--- config.mk ---
export PLATFORM = asap7
export DESIGN_NAME = launch_countdown_flat
export DESIGN_NICKNAME = d
export VERILOG_FILES = /design/src/rtl/launch_countdown_if.sv /design/src/rtl/launch_countdown.sv /design/src/flat_wrapper.sv
export SDC_FILE = /design/constraint.sdc
export NUM_CORES = 1
export LEC_CHECK = 0
export ABC_CLOCK_PERIOD_IN_PS = 340
export BUFFER_PORTS_ARGS = -buffer_cell BUFx4_ASAP7_75t_R
export CAP_MARGIN = 15
export CELL_PAD_IN_SITES_DETAIL_PLACEMENT = 2
export CELL_PAD_IN_SITES_GLOBAL_PLACEMENT = 2
export CORE_ASPECT_RATIO = 0.5
export CORE_MARGIN = 1.5
export CORE_UTILIZATION = 35
export CORNER = BC
export CTS_CLUSTER_DIAMETER = 50
export DETAILED_ROUTE_END_ITERATION = 8
export GPL_ROUTABILITY_DRIVEN = 0
export PLACE_DENSITY = 0.78
export SYNTH_ARGS = -nofsm -noshare
export SYNTH_HDL_FRONTEND = slang
export SYNTH_SLANG_ARGS = --single-unit
--- constraint.sdc ---
# times in ps, capacitances in fF
create_clock -name clk -period 340 [get_ports clk]
set_input_delay 51 -clock clk [delete_from_list [all_inputs] [get_ports clk]]
set_output_delay 51 -clock clk [all_outputs]
set_load 0.5 [all_outputs]
--- src/rtl/launch_countdown_if.sv ---
// Control/status bundle between the countdown sequencer and its button/display logic.
// The hold signal exists only when COUNTDOWN_HOLD_EN is defined.
interface launch_countdown_if;
  logic       tick_1hz;
  logic       start;
  logic       abort;
`ifdef COUNTDOWN_HOLD_EN
  logic       hold;
`endif
  logic [2:0] state;
  logic [6:0] seconds_left;
  logic [3:0] bcd_tens;
  logic [3:0] bcd_ones;
  logic       launch;
  logic       launch_pulse;

  modport master (
    output tick_1hz, start, abort,
`ifdef COUNTDOWN_HOLD_EN
    output hold,
`endif
    input  state, seconds_left, bcd_tens, bcd_ones, launch, launch_pulse
  );

  modport slave (
    input  tick_1hz, start, abort,
`ifdef COUNTDOWN_HOLD_EN
    input  hold,
`endif
    output state, seconds_left, bcd_tens, bcd_ones, launch, launch_pulse
  );
endinterface

--- src/rtl/launch_countdown.sv ---
// Launch countdown sequencer: IDLE -> COUNTING -> LAUNCH with abort, plus an
// optional hold/resume feature enabled by defining COUNTDOWN_HOLD_EN.
module launch_countdown #(
  parameter int COUNT_START    = 10,
  parameter int LAUNCH_SECONDS = 3
) (
  input  logic                 clk,
  input  logic                 rst_n,
  launch_countdown_if.slave    bus
);

  typedef enum logic [2:0] {
    IDLE     = 3'd0,
    COUNTING = 3'd1,
    HOLD     = 3'd2,
    LAUNCH   = 3'd3,
    ABORTED  = 3'd4
  } state_t;

  localparam logic [6:0] START_VAL = 7'(COUNT_START);
  localparam logic [3:0] LAST_TICK = 4'(LAUNCH_SECONDS - 1);

  state_t     r_state;
  logic [6:0] r_secs;
  logic [3:0] r_lcnt;
  logic       r_launch;
  logic       r_launchPulse;
  logic       w_hold;
  logic [3:0] w_tens;
  logic [3:0] w_ones;

`ifdef COUNTDOWN_HOLD_EN
  assign w_hold = bus.hold;
`else
  assign w_hold = 1'b0;
`endif

  always_ff @(posedge clk) begin
    if (!rst_n) begin
      r_state       <= IDLE;
      r_secs        <= START_VAL;
      r_lcnt        <= 4'd0;
      r_launch      <= 1'b0;
      r_launchPulse <= 1'b0;
    end else begin
      r_launchPulse <= 1'b0;
      case (r_state)
        IDLE: begin
          if (bus.start) r_state <= COUNTING;
        end
        COUNTING: begin
          // Abort beats hold, and hold swallows a coincident tick.
          if (bus.abort) begin
            r_state <= ABORTED;
          end else if (w_hold) begin
            r_state <= HOLD;
          end else if (bus.tick_1hz) begin
            if (r_secs <= 7'd1) begin
              r_secs        <= 7'd0;
              r_state       <= LAUNCH;
              r_launch      <= 1'b1;
              r_launchPulse <= 1'b1;
              r_lcnt        <= 4'd0;
            end else begin
              r_secs <= r_secs - 7'd1;
            end
          end
        end
        HOLD: begin
          if (bus.abort) r_state <= ABORTED;
          else if (w_hold) r_state <= COUNTING;
        end
        LAUNCH: begin
          if (bus.tick_1hz) begin
            if (r_lcnt == LAST_TICK) begin
              r_state  <= IDLE;
              r_secs   <= START_VAL;
              r_launch <= 1'b0;
              r_lcnt   <= 4'd0;
            end else begin
              r_lcnt <= r_lcnt + 4'd1;
            end
          end
        end
        ABORTED: begin
          if (bus.start) begin
            r_state <= IDLE;
            r_secs  <= START_VAL;
          end
        end
        default: begin
          r_state  <= IDLE;
          r_secs   <= START_VAL;
          r_launch <= 1'b0;
          r_lcnt   <= 4'd0;
        end
      endcase
    end
  end

  // Binary-to-BCD by threshold compare; the count never exceeds 99.
  always_comb begin
    w_tens = 4'd0;
    for (int k = 1; k <= 9; k++) begin
      if (r_secs >= 7'(k * 10)) w_tens = 4'(k);
    end
    w_ones = 4'(r_secs - 7'(7'(w_tens) * 7'd10));
  end

  assign bus.state        = r_state;
  assign bus.seconds_left = r_secs;
  assign bus.bcd_tens     = w_tens;
  assign bus.bcd_ones     = w_ones;
  assign bus.launch       = r_launch;
  assign bus.launch_pulse = r_launchPulse;

endmodule

--- src/flat_wrapper.sv ---
// flat-port wrapper written by rule: the top's interface ports become plain ports
module launch_countdown_flat 
#(
  parameter int COUNT_START    = 10,
  parameter int LAUNCH_SECONDS = 3
)
  (clk, rst_n, bus_tick_1hz, bus_start, bus_abort, bus_state, bus_seconds_left, bus_bcd_tens, bus_bcd_ones, bus_launch, bus_launch_pulse);
  launch_countdown_if bus_i ();
  input  logic clk;
  input  logic rst_n;
  input wire logic [$bits(bus_i.tick_1hz)-1:0] bus_tick_1hz;
  input wire logic [$bits(bus_i.start)-1:0] bus_start;
  input wire logic [$bits(bus_i.abort)-1:0] bus_abort;
  output wire logic [$bits(bus_i.state)-1:0] bus_state;
  output wire logic [$bits(bus_i.seconds_left)-1:0] bus_seconds_left;
  output wire logic [$bits(bus_i.bcd_tens)-1:0] bus_bcd_tens;
  output wire logic [$bits(bus_i.bcd_ones)-1:0] bus_bcd_ones;
  output wire logic [$bits(bus_i.launch)-1:0] bus_launch;
  output wire logic [$bits(bus_i.launch_pulse)-1:0] bus_launch_pulse;
  assign bus_i.tick_1hz = bus_tick_1hz;
  assign bus_i.start = bus_start;
  assign bus_i.abort = bus_abort;
  assign bus_state = bus_i.state;
  assign bus_seconds_left = bus_i.seconds_left;
  assign bus_bcd_tens = bus_i.bcd_tens;
  assign bus_bcd_ones = bus_i.bcd_ones;
  assign bus_launch = bus_i.launch;
  assign bus_launch_pulse = bus_i.launch_pulse;
  launch_countdown #(.COUNT_START(COUNT_START), .LAUNCH_SECONDS(LAUNCH_SECONDS)) u_core (.clk(clk), .rst_n(rst_n), .bus(bus_i));
endmodule
# --- Yosys cells after proc, flatten, opt, wreduce, memory -nomap -nowiden ---
# Index checks and enable logic that the tools add are counted.
# Widths: inputs -> output; s select.
op_classes:
  addsub: 3
  multipliers: 1
  order_cmp: 10
  eq_ne: 15
  n_mux: 38
  bitwise: 5
  reduce_logical: 8
op_table:
  columns: ["operator", "n"]
  rows:
  - ["$mux 7", 6]
  - ["$mux 3", 12]
  - ["$mux 4", 7]
  - ["$pmux 7 s4", 1]
  - ["$ge 7x6->1 const B", 3]
  - ["$ge 7x7->1 const B", 3]
  - ["$pmux 3 s5", 1]
  - ["$ge 7x5->1 const B", 2]
  - ["$ne 2x2->1 const B", 6]
  - ["$pmux 4 s3", 1]
  - ["$reduce_and 6->1", 2]
  - ["$ge 7x4->1 const B", 1]
  - ["$le 7x1->1 const B", 1]
  - ["$mux 1", 7]
  - ["$reduce_and 7->1", 1]
  - ["$sub 7x1->7 const B", 1]
  - ["$eq 3x2->1 const B", 2]
  - ["$not 1->1", 5]
  - ["$reduce_and 5->1", 1]
  - ["$add 4x1->4 const B", 1]
  - ["$eq 4x2->1 const B", 1]
  - ["$mul 4x3->3 const B", 1]
  - ["$mux 2", 2]
  - ["$ne 2x1->1 const B", 2]
  - ["10 further kinds", 10]
word_totals:
  ff_bits: 16
  input_bits: 5
  output_inout_bits: 20
  elab_cells: 85

# --- Longest topological paths before layout ---
# Gate-level depths: netlist of the first run.
depth:
  word_depth: 12
  depth_mapped: 10
  ltp_nobuf: 9

# --- Worst setup path after synthesis of the first run ---
# No wires, ideal clock.
synth_path:
  path_type: "flip-flop to output port"
  from: "reg u_core.r_secs[2] (netlist: u_core.bus.seconds_left[2])"
  to: "out bus_bcd_ones[3]"
  t_arrival_ps: 236.2
  required_ps: 289.0
  slack_ps: 52.8
  stages_incl_launch_ff: 11
  n_path_buf: 1
  cell_sequence: "DFFHQNx1 > BUFx4f > INVx1 > OA21x2 > OR3x1 > OAI22x1 > AND2x2 > FAx1 > XOR2x2 > XNOR2x2 > XNOR2x2"
synth_via:
  elab_chain_len: 12
  elab_cells_between_ends: 20
  classes_between: "1 x add/sub; 1 x mul; 9 x order compare; 9 x mux"
synth_rtl:
  columns: ["item", "line", "text"]
  rows:
  - ["from (decl)", "launch_countdown.sv:24", "logic [6:0] r_secs;"]
  - ["from (signal assigned)", "launch_countdown.sv:65", "r_secs <= r_secs - 7'd1;"]
  - ["$ge 7x4->1", "launch_countdown.sv:105", "if (r_secs >= 7'(k * 10)) w_tens = 4'(k);"]
  - ["$mux 1", "launch_countdown.sv:105", null]
  - ["$mux 2 (2 in series)", "launch_countdown.sv:105", null]
  - ["$mux 3 (4 in series)", "launch_countdown.sv:105", null]
  - ["$mux 4", "launch_countdown.sv:105", null]
  - ["$mux 4 *", "launch_countdown.sv:105", null]
  - ["net bus_bcd_tens[0]", "flat_wrapper.sv:16", "output wire logic [$bits(bus_i.bcd_tens)-1:0] bus_bcd_tens;"]
  - ["$mul 4x3->3 *", "launch_countdown.sv:107", "w_ones = 4'(r_secs - 7'(7'(w_tens) * 7'd10));"]
  - ["$sub 4x4->4 *", "launch_countdown.sv:107", null]
  - ["to (decl)", "flat_wrapper.sv:17", "output wire logic [$bits(bus_i.bcd_ones)-1:0] bus_bcd_ones;"]
# The timed path passes the listed nets; every way through them passes the cells marked *.

# --- Worst setup path after layout of the first run ---
layout_path:
  from: "reg u_core.r_secs[5] (netlist: u_core.bus.seconds_left[5])"
  to: "out bus_bcd_ones[3]"
layout_via:
  elab_chain_len: 12
  elab_cells_between_ends: 20
  classes_between: "1 x add/sub; 1 x mul; 9 x order compare; 9 x mux"
layout_rtl:
  columns: ["item", "line"]
  rows:
  - ["$ge 7x4->1", "launch_countdown.sv:105"]
  - ["$mux 1", "launch_countdown.sv:105"]
  - ["$mux 2 (2 in series)", "launch_countdown.sv:105"]
  - ["$mux 3 (4 in series)", "launch_countdown.sv:105"]
  - ["$mux 4", "launch_countdown.sv:105"]
  - ["$mux 4 *", "launch_countdown.sv:105"]
  - ["$mul 4x3->3 *", "launch_countdown.sv:107"]
  - ["$sub 4x4->4 *", "launch_countdown.sv:107"]
# Mark *: on every way between the ends. The rest lies on a longest branch, timed or not.

==> flow_metrics.env, run 1 <==
export IMPL_status="complete, no violations"
export IMPL_worstPathArrival_ps=282
export IMPL_tns_ps=0
export IMPL_critPathMaxFanout=7
export IMPL_routed_via_count=1520
export IMPL_syn_area_um2=19.0
export IMPL_drtAntennaViolNets=0
export IMPL_path_clk_slew_ps=23
export IMPL_ys_ff_latch=16
export IMPL_grt_max_degree=18
export IMPL_critPathLaunchType="flip-flop"
export IMPL_grt_pass1_wl_um=755
export IMPL_post_route_period_util_pct=98.1
export IMPL_drc=0
export IMPL_drt_iter0_markers=73
export IMPL_cp_end_kind="output pin"
export IMPL_die_height_um=8.21
export IMPL_start_util_pct=37.7
export IMPL_finalSetupViolCount=0
export IMPL_whs_ps=33.3
export IMPL_area_growth_synth_to_final_pct=17.7
export IMPL_max_cap_violations=0
export IMPL_drv_slew=0
export IMPL_wl_um=465
export IMPL_dpl_cell_area_um2=21.5
export IMPL_min_period_ps=333
export IMPL_yosysSeqAreaShare_pct=24.6
export IMPL_final_cell_mix="BUFx4 (23), INVx1 (15), DFFHQNx1 (14)"
export IMPL_antennaDiodeCount=0
export IMPL_slew_limit_headroom_pct=81.9
export IMPL_final_core_util_pct=44.4
export IMPL_cts_root_buf="BUFx2"
export IMPL_tightestPinTransition_ps=57.9
export IMPL_final_hold_violation_count=0
export IMPL_syn_area_per_cell_um2=0.117
export IMPL_syn_nets=168
export IMPL_max_freq_mhz=3000
export IMPL_grt_pass1_vias=1535
export IMPL_ys_warn_count=1
export IMPL_synth_area_top_cells="DFFHQNx1 (25%), AND4x1 (5.4%), OA21x2 (5.4%)"
export IMPL_clk_path_buf_depth=2
export IMPL_htreeDepth=1
export IMPL_synthDominantCellAreaShare_pct=24.6
export IMPL_hold_class="primary input to flip-flop"
export IMPL_ir_drop_mv=3.62
export IMPL_synth_cell_types=32
export IMPL_final_cell_area_um2=22.4
export IMPL_cts_buffers=3
export IMPL_first_pass_iters=3
export IMPL_fin_skew_ps=2.11
export IMPL_yosys_area_top_type="DFFHQNx1"
export IMPL_io_pin_count=25
export IMPL_path_class="flip-flop to output pin"
export IMPL_die_area_um2=110
export IMPL_rows=18
export IMPL_fin_nets=193
export IMPL_power_density_nw_per_um2=14200
export IMPL_overflow=0
export IMPL_cts_sinks=16
export IMPL_tritoncts="done"
export IMPL_clk_latency_ps=34
export IMPL_final_layout_size_suffix_gt1_share_pct=44.6
export IMPL_crit_required_ps=289
export IMPL_final_common_cell="BUFx4"
export IMPL_port_buffers=24
export IMPL_vias_per_cell=6.85
export IMPL_dp_hpwl_um=362
export IMPL_grt_use_total_pct=5.27
export IMPL_detail_route_wl_per_cell_um=2.09
export IMPL_synth_cells=162
export IMPL_synthArstFlopShare_pct=0
export IMPL_synthFlopType="DFFHQNx1"
export IMPL_core_area_um2=50.4
export IMPL_die_x_um=13.4
export IMPL_leakagePower_nw=16.6
cells by family (layout without fill, tap and decap cells):
group | count (synthesis) | in the layout | share of synthesized area (%)
xor gates and xnor gates | 5 | 5 | 4.22
DFF | 16 | 16 | 24.6
buffers and inverters | 34 | 58 | 12.6
adders and majority gates | 2 | 2 | 1.77
and+or+nand+nor | 60 | 60 | 29.9
AOI/OAI and AO/OA | 45 | 45 | 27.0
power breakdown:
| part | switching, mW | leakage [nW] | internal [mW] |
|---|---|---|---|
| sequential | 0.0173 | 2.62 | 0.0827 |
| clock | 0.0259 | 0.217 | 0.0190 |
| combinational | 0.0745 | 13.8 | 0.0982 |
| total | 0.118 | 16.6 | 0.200 |
timing repair:
action | in CTS | in global routing
resized for setup | 2 | 4
hold buffers | 0 | 0
setup buffers | 2 | 3
setup endpoints to repair | 1 | 1
pin swaps | 1 | 8
synth_stat cells, types with 2 or more instances:
cell type and instances:
AND3x1 8, INVx2 4, DFFHQNx1 16, OA21x2 10, AOI211x1 2, XNOR2x2 4
NOR2x1 5, AND2x2 10, AO221x1 3, AO32x1 3, BUFx6f 4, OAI22x1 3
NAND2x1 10, BUFx2 4, INVx1 16, AOI21x1 5, OR3x1 9, BUFx3 4
BUFx4f 2, AND4x1 10, OA211x2 6, OR2x2 3, OR4x1 2, AO21x1 11
path summary, 6_finish.rpt:
path | from | end | slack, ps | cells after the start
worst max-delay path | u_core.bus.seconds_left[5] | bus_bcd_ones[3] | 7 | 10
worst min-delay path | bus_tick_1hz | u_core.bus.launch_pulse | 33 | 2
worst max register to register | u_core.bus.seconds_left[1] | u_core.r_lcnt[3] | 135 | 5
worst min register to register | u_core.bus.launch | u_core.bus.launch | 47 | 2
flip-flops by register name, indices dropped and copies added, names as in the netlist:
register                 flops
u_core.bus.launch_pulse      1
u_core.bus.seconds_left      7
u_core.bus.state             3
u_core.bus.launch            1
u_core.r_lcnt                4
through the flow:
step	total power [mW]	setup slack [ps]	instances
final	0.318	6.57	222
after floorplan	0.237	52.8	162
after global placement	0.267	27.6	213
after global routing	0.329	-1.56	222
after detailed placement	0.270	24.7	213
after CTS	0.315	0.306	219
per-layer routing:
| metal | part of all wire (%) | wire length [um] | GRT usage (%) | vias to the layer above |
|---|---|---|---|---|
| M3 | 50 | 231 | 10.8 | 56 |
| M4 | 4.7 | 22 | 1.25 | 16 |
| M6 | 0 | 0 | 0 | 0 |
| M5 | 3.2 | 15 | 1.63 | 0 |
| M1 | - | - | - | 617 |
| M7 | 0 | 0 | 0 | - |
| M2 | 42 | 197 | 11.8 | 831 |
final cells by class:
class	count	area, um2
tap	36	1.05
fill	339	28.0
sequential	16	4.69
inverter	20	0.948
clock buffer	4	0.335
multi-input combinational	112	11.9
timing repair buffer	34	3.40
worst max-delay path: stages (launching register included):
cell	delay [ps]
DFFHQNx2	54
XNOR2x2	28
OA21x2	12
OR3x1	22
OAI22x1	12
AND2x2	19
FAx1	14
XOR2x2	27
XNOR2x2	21
XNOR2x2	25
BUFx4f	12
(Power assumes the default switching activity.)
==> run 2, diff against run 1 <==
- CTS_BUF_LIST: default -> BUFx8_ASAP7_75t_R BUFx16f_ASAP7_75t_R
==> run 2 against run 1 <==
  * Combinational power shrank 2%
  * Largest power group unchanged
  * Flip-flop and latch count unchanged
  * Design area up 1.2%
==> flow_metrics.env, run 2 (synthesis results as in run 1) <==
export IMPL_overflow=0
export IMPL_worstPathArrival_ps=282
export IMPL_start_util_pct=37.7
export IMPL_critPathLaunchType="flip-flop"
export IMPL_final_hold_violation_count=0
export IMPL_htreeDepth=1
export IMPL_vias_per_cell=7.01
export IMPL_holdBufCountCts=0
export IMPL_first_pass_iters=3
export IMPL_max_cap_violations=0
export IMPL_r2r_start="u_core.bus.state[2]"
export IMPL_path_clk_slew_ps=11
export IMPL_use_m3_pct=10.7
export IMPL_m2_usage_pct=12.0
export IMPL_largest_reg_flops=7
export IMPL_cts_buffers=3
export IMPL_final_cell_mix="BUFx4 (24), INVx1 (15), DFFHQNx1 (14)"
export IMPL_die_height_um=8.21
export IMPL_drv_slew=0
export IMPL_routed_via_count=1550
export IMPL_cts_root_buf="BUFx8"
export IMPL_die_area_um2=110
export IMPL_grt_max_degree=18
export IMPL_hold_end="u_core.bus.launch_pulse"
export IMPL_clk_latency_ps=34
export IMPL_path_cells="XNOR2x2 > OA21x2 > OR3x1 > OAI22x1 > AND2x2 > FAx1 > XOR2x2 > XNOR2x2 > XNOR2x2 > BUFx4"
export IMPL_rows=18
export IMPL_grt_pass1_wl_um=754
export IMPL_tritoncts="done"
export IMPL_final_setup_worst_slack_ps=6.86
export IMPL_leakagePower_nw=16.8
export IMPL_io_pin_count=25
export IMPL_die_x_um=13.4
export IMPL_top_usage_layer="M2"
export IMPL_wl_um=468
export IMPL_port_buffers=24
export IMPL_slew_limit_headroom_pct=81.8
export IMPL_clk_path_buf_depth=2
export IMPL_grt_use_total_pct=5.26
export IMPL_detail_route_wl_per_cell_um=2.12
export IMPL_dp_hpwl_um=362
export IMPL_cp_end_kind="output pin"
export IMPL_min_period_ps=333
export IMPL_drtAntennaViolNets=0
export IMPL_reg2reg_to="u_core.bus.seconds_left[3]"
export IMPL_antennaDiodeCount=0
export IMPL_power_total_uw=350
export IMPL_fin_nets=192
export IMPL_area_growth_synth_to_final_pct=19.1
export IMPL_ir_drop_mv=4.66
export IMPL_cp_slowest_cell="DFFHQNx2"
export IMPL_core_area_um2=50.4
export IMPL_cpPeakStageDelay_ps=51
export IMPL_drt_iter0_markers=71
export IMPL_tightestPinTransition_ps=58.3
export IMPL_crit_required_ps=289
export IMPL_hold_class="primary input to flip-flop"
export IMPL_final_layout_size_suffix_gt1_share_pct=44.3
export IMPL_max_freq_mhz=3000
export IMPL_power_density_nw_per_um2=15500
export IMPL_status="complete, no violations"
export IMPL_hp_start="bus_tick_1hz"
export IMPL_drc=0
export IMPL_r2r_slack_ps=138
export IMPL_grt_util_m4_pct=1.25
export IMPL_rr_worst_depth=5
export IMPL_final_common_cell="BUFx4"
export IMPL_pre_cts_ws_ps=24.7
export IMPL_path_class="flip-flop to output pin"
export IMPL_post_route_period_util_pct=98.0
export IMPL_grt_pass1_vias=1522
export IMPL_min_path_cells=2
export IMPL_finalSetupViolCount=0
export IMPL_cts_sinks=16
export IMPL_timing_critical_path_mode_cell="XNOR2x2"
export IMPL_critPathMaxFanout=7
export IMPL_fin_skew_ps=1.44
-- run 2: cell types whose count changed in the layout (fill, tap and decap cells not counted) --
cell	previous run	this run
BUFx3	9	8
BUFx2	3	0
BUFx4	23	24
BUFx8	0	4
BUFx4f	2	0
-- run 2: how the worst max path moves through the flow --
| stage | startpoint | end | slack [ps] | cells after the start |
|---|---|---|---|---|
| global route | u_core.bus.seconds_left[5] | bus_bcd_ones[3] | -0.3 | 10 |
| CTS | u_core.bus.seconds_left[5] | bus_bcd_ones[3] | 3 | 10 |
| global placement | u_core.bus.seconds_left[3] | bus_bcd_ones[3] | 28 | 10 |
| detailed placement | u_core.bus.seconds_left[3] | bus_bcd_ones[3] | 25 | 10 |
| floorplan | u_core.bus.seconds_left[2] | bus_bcd_ones[3] | 53 | 10 |
| finish | u_core.bus.seconds_left[5] | bus_bcd_ones[3] | 7 | 10 |
-- run 2: metal layers --
layer  up-vias  part of all wire, %  routed length, um
M7           -                    0                  0
M6           0                    0                  0
M4          14                  4.5                 21
M3          49                   49                229
M5           0                  3.2                 15
M1         615                    -                  -
M2         872                   43                202
-- run 2: area by class of cell --
class | instances | area, um2
fill | 336 | 27.8
multi-input combinational | 112 | 11.9
sequential | 16 | 4.69
timing repair buffer | 33 | 3.30
tap | 36 | 1.05
inverter | 20 | 0.948
clock buffer | 4 | 0.700
-- run 2: per-stage QoR --
| step | util (%) | area (um2) | setup TNS (ps) | hold WS [ps] | std cells |
|---|---|---|---|---|---|
| 3_5_place_dp | 42.6 | 21.5 | 0 | 46.0 | 213 |
| 2_1_floorplan | - | 19.0 | 0 | 45.1 | 162 |
| 4_1_cts | 44.4 | 22.4 | 0 | 36.0 | 219 |
| 6_report | 44.9 | 22.6 | 0 | 36.4 | 221 |
| 3_3_place_gp | 42.6 | 21.5 | 0 | 45.6 | 213 |
| 5_1_grt | 44.9 | 22.6 | -0.343 | 35.9 | 221 |
-- run 2: repair_timing --
item / CTS / global route
pin swaps: 1 / 2
gates resized for setup: 2 / 3
endpoints found under the setup margin: 1 / 1
setup buffers: 2 / 2
-- run 2: where the power goes --
group / leakage, nW / switching [mW] / internal, mW
sequential: 2.62 / 0.0173 / 0.0835
clock: 0.609 / 0.0270 / 0.0531
combinational: 13.6 / 0.0731 / 0.0960
total: 16.8 / 0.117 / 0.233
-- run 2: critical path, delay by kind of cell (launching register included) --
family | cells | cell delay (ps)
xor gates and xnor gates | 4 | 100
DFF | 1 | 51
and+or+nand+nor | 2 | 40
AOI/OAI and AO/OA | 2 | 25
buffers and inverters | 1 | 17
adders and majority gates | 1 | 14
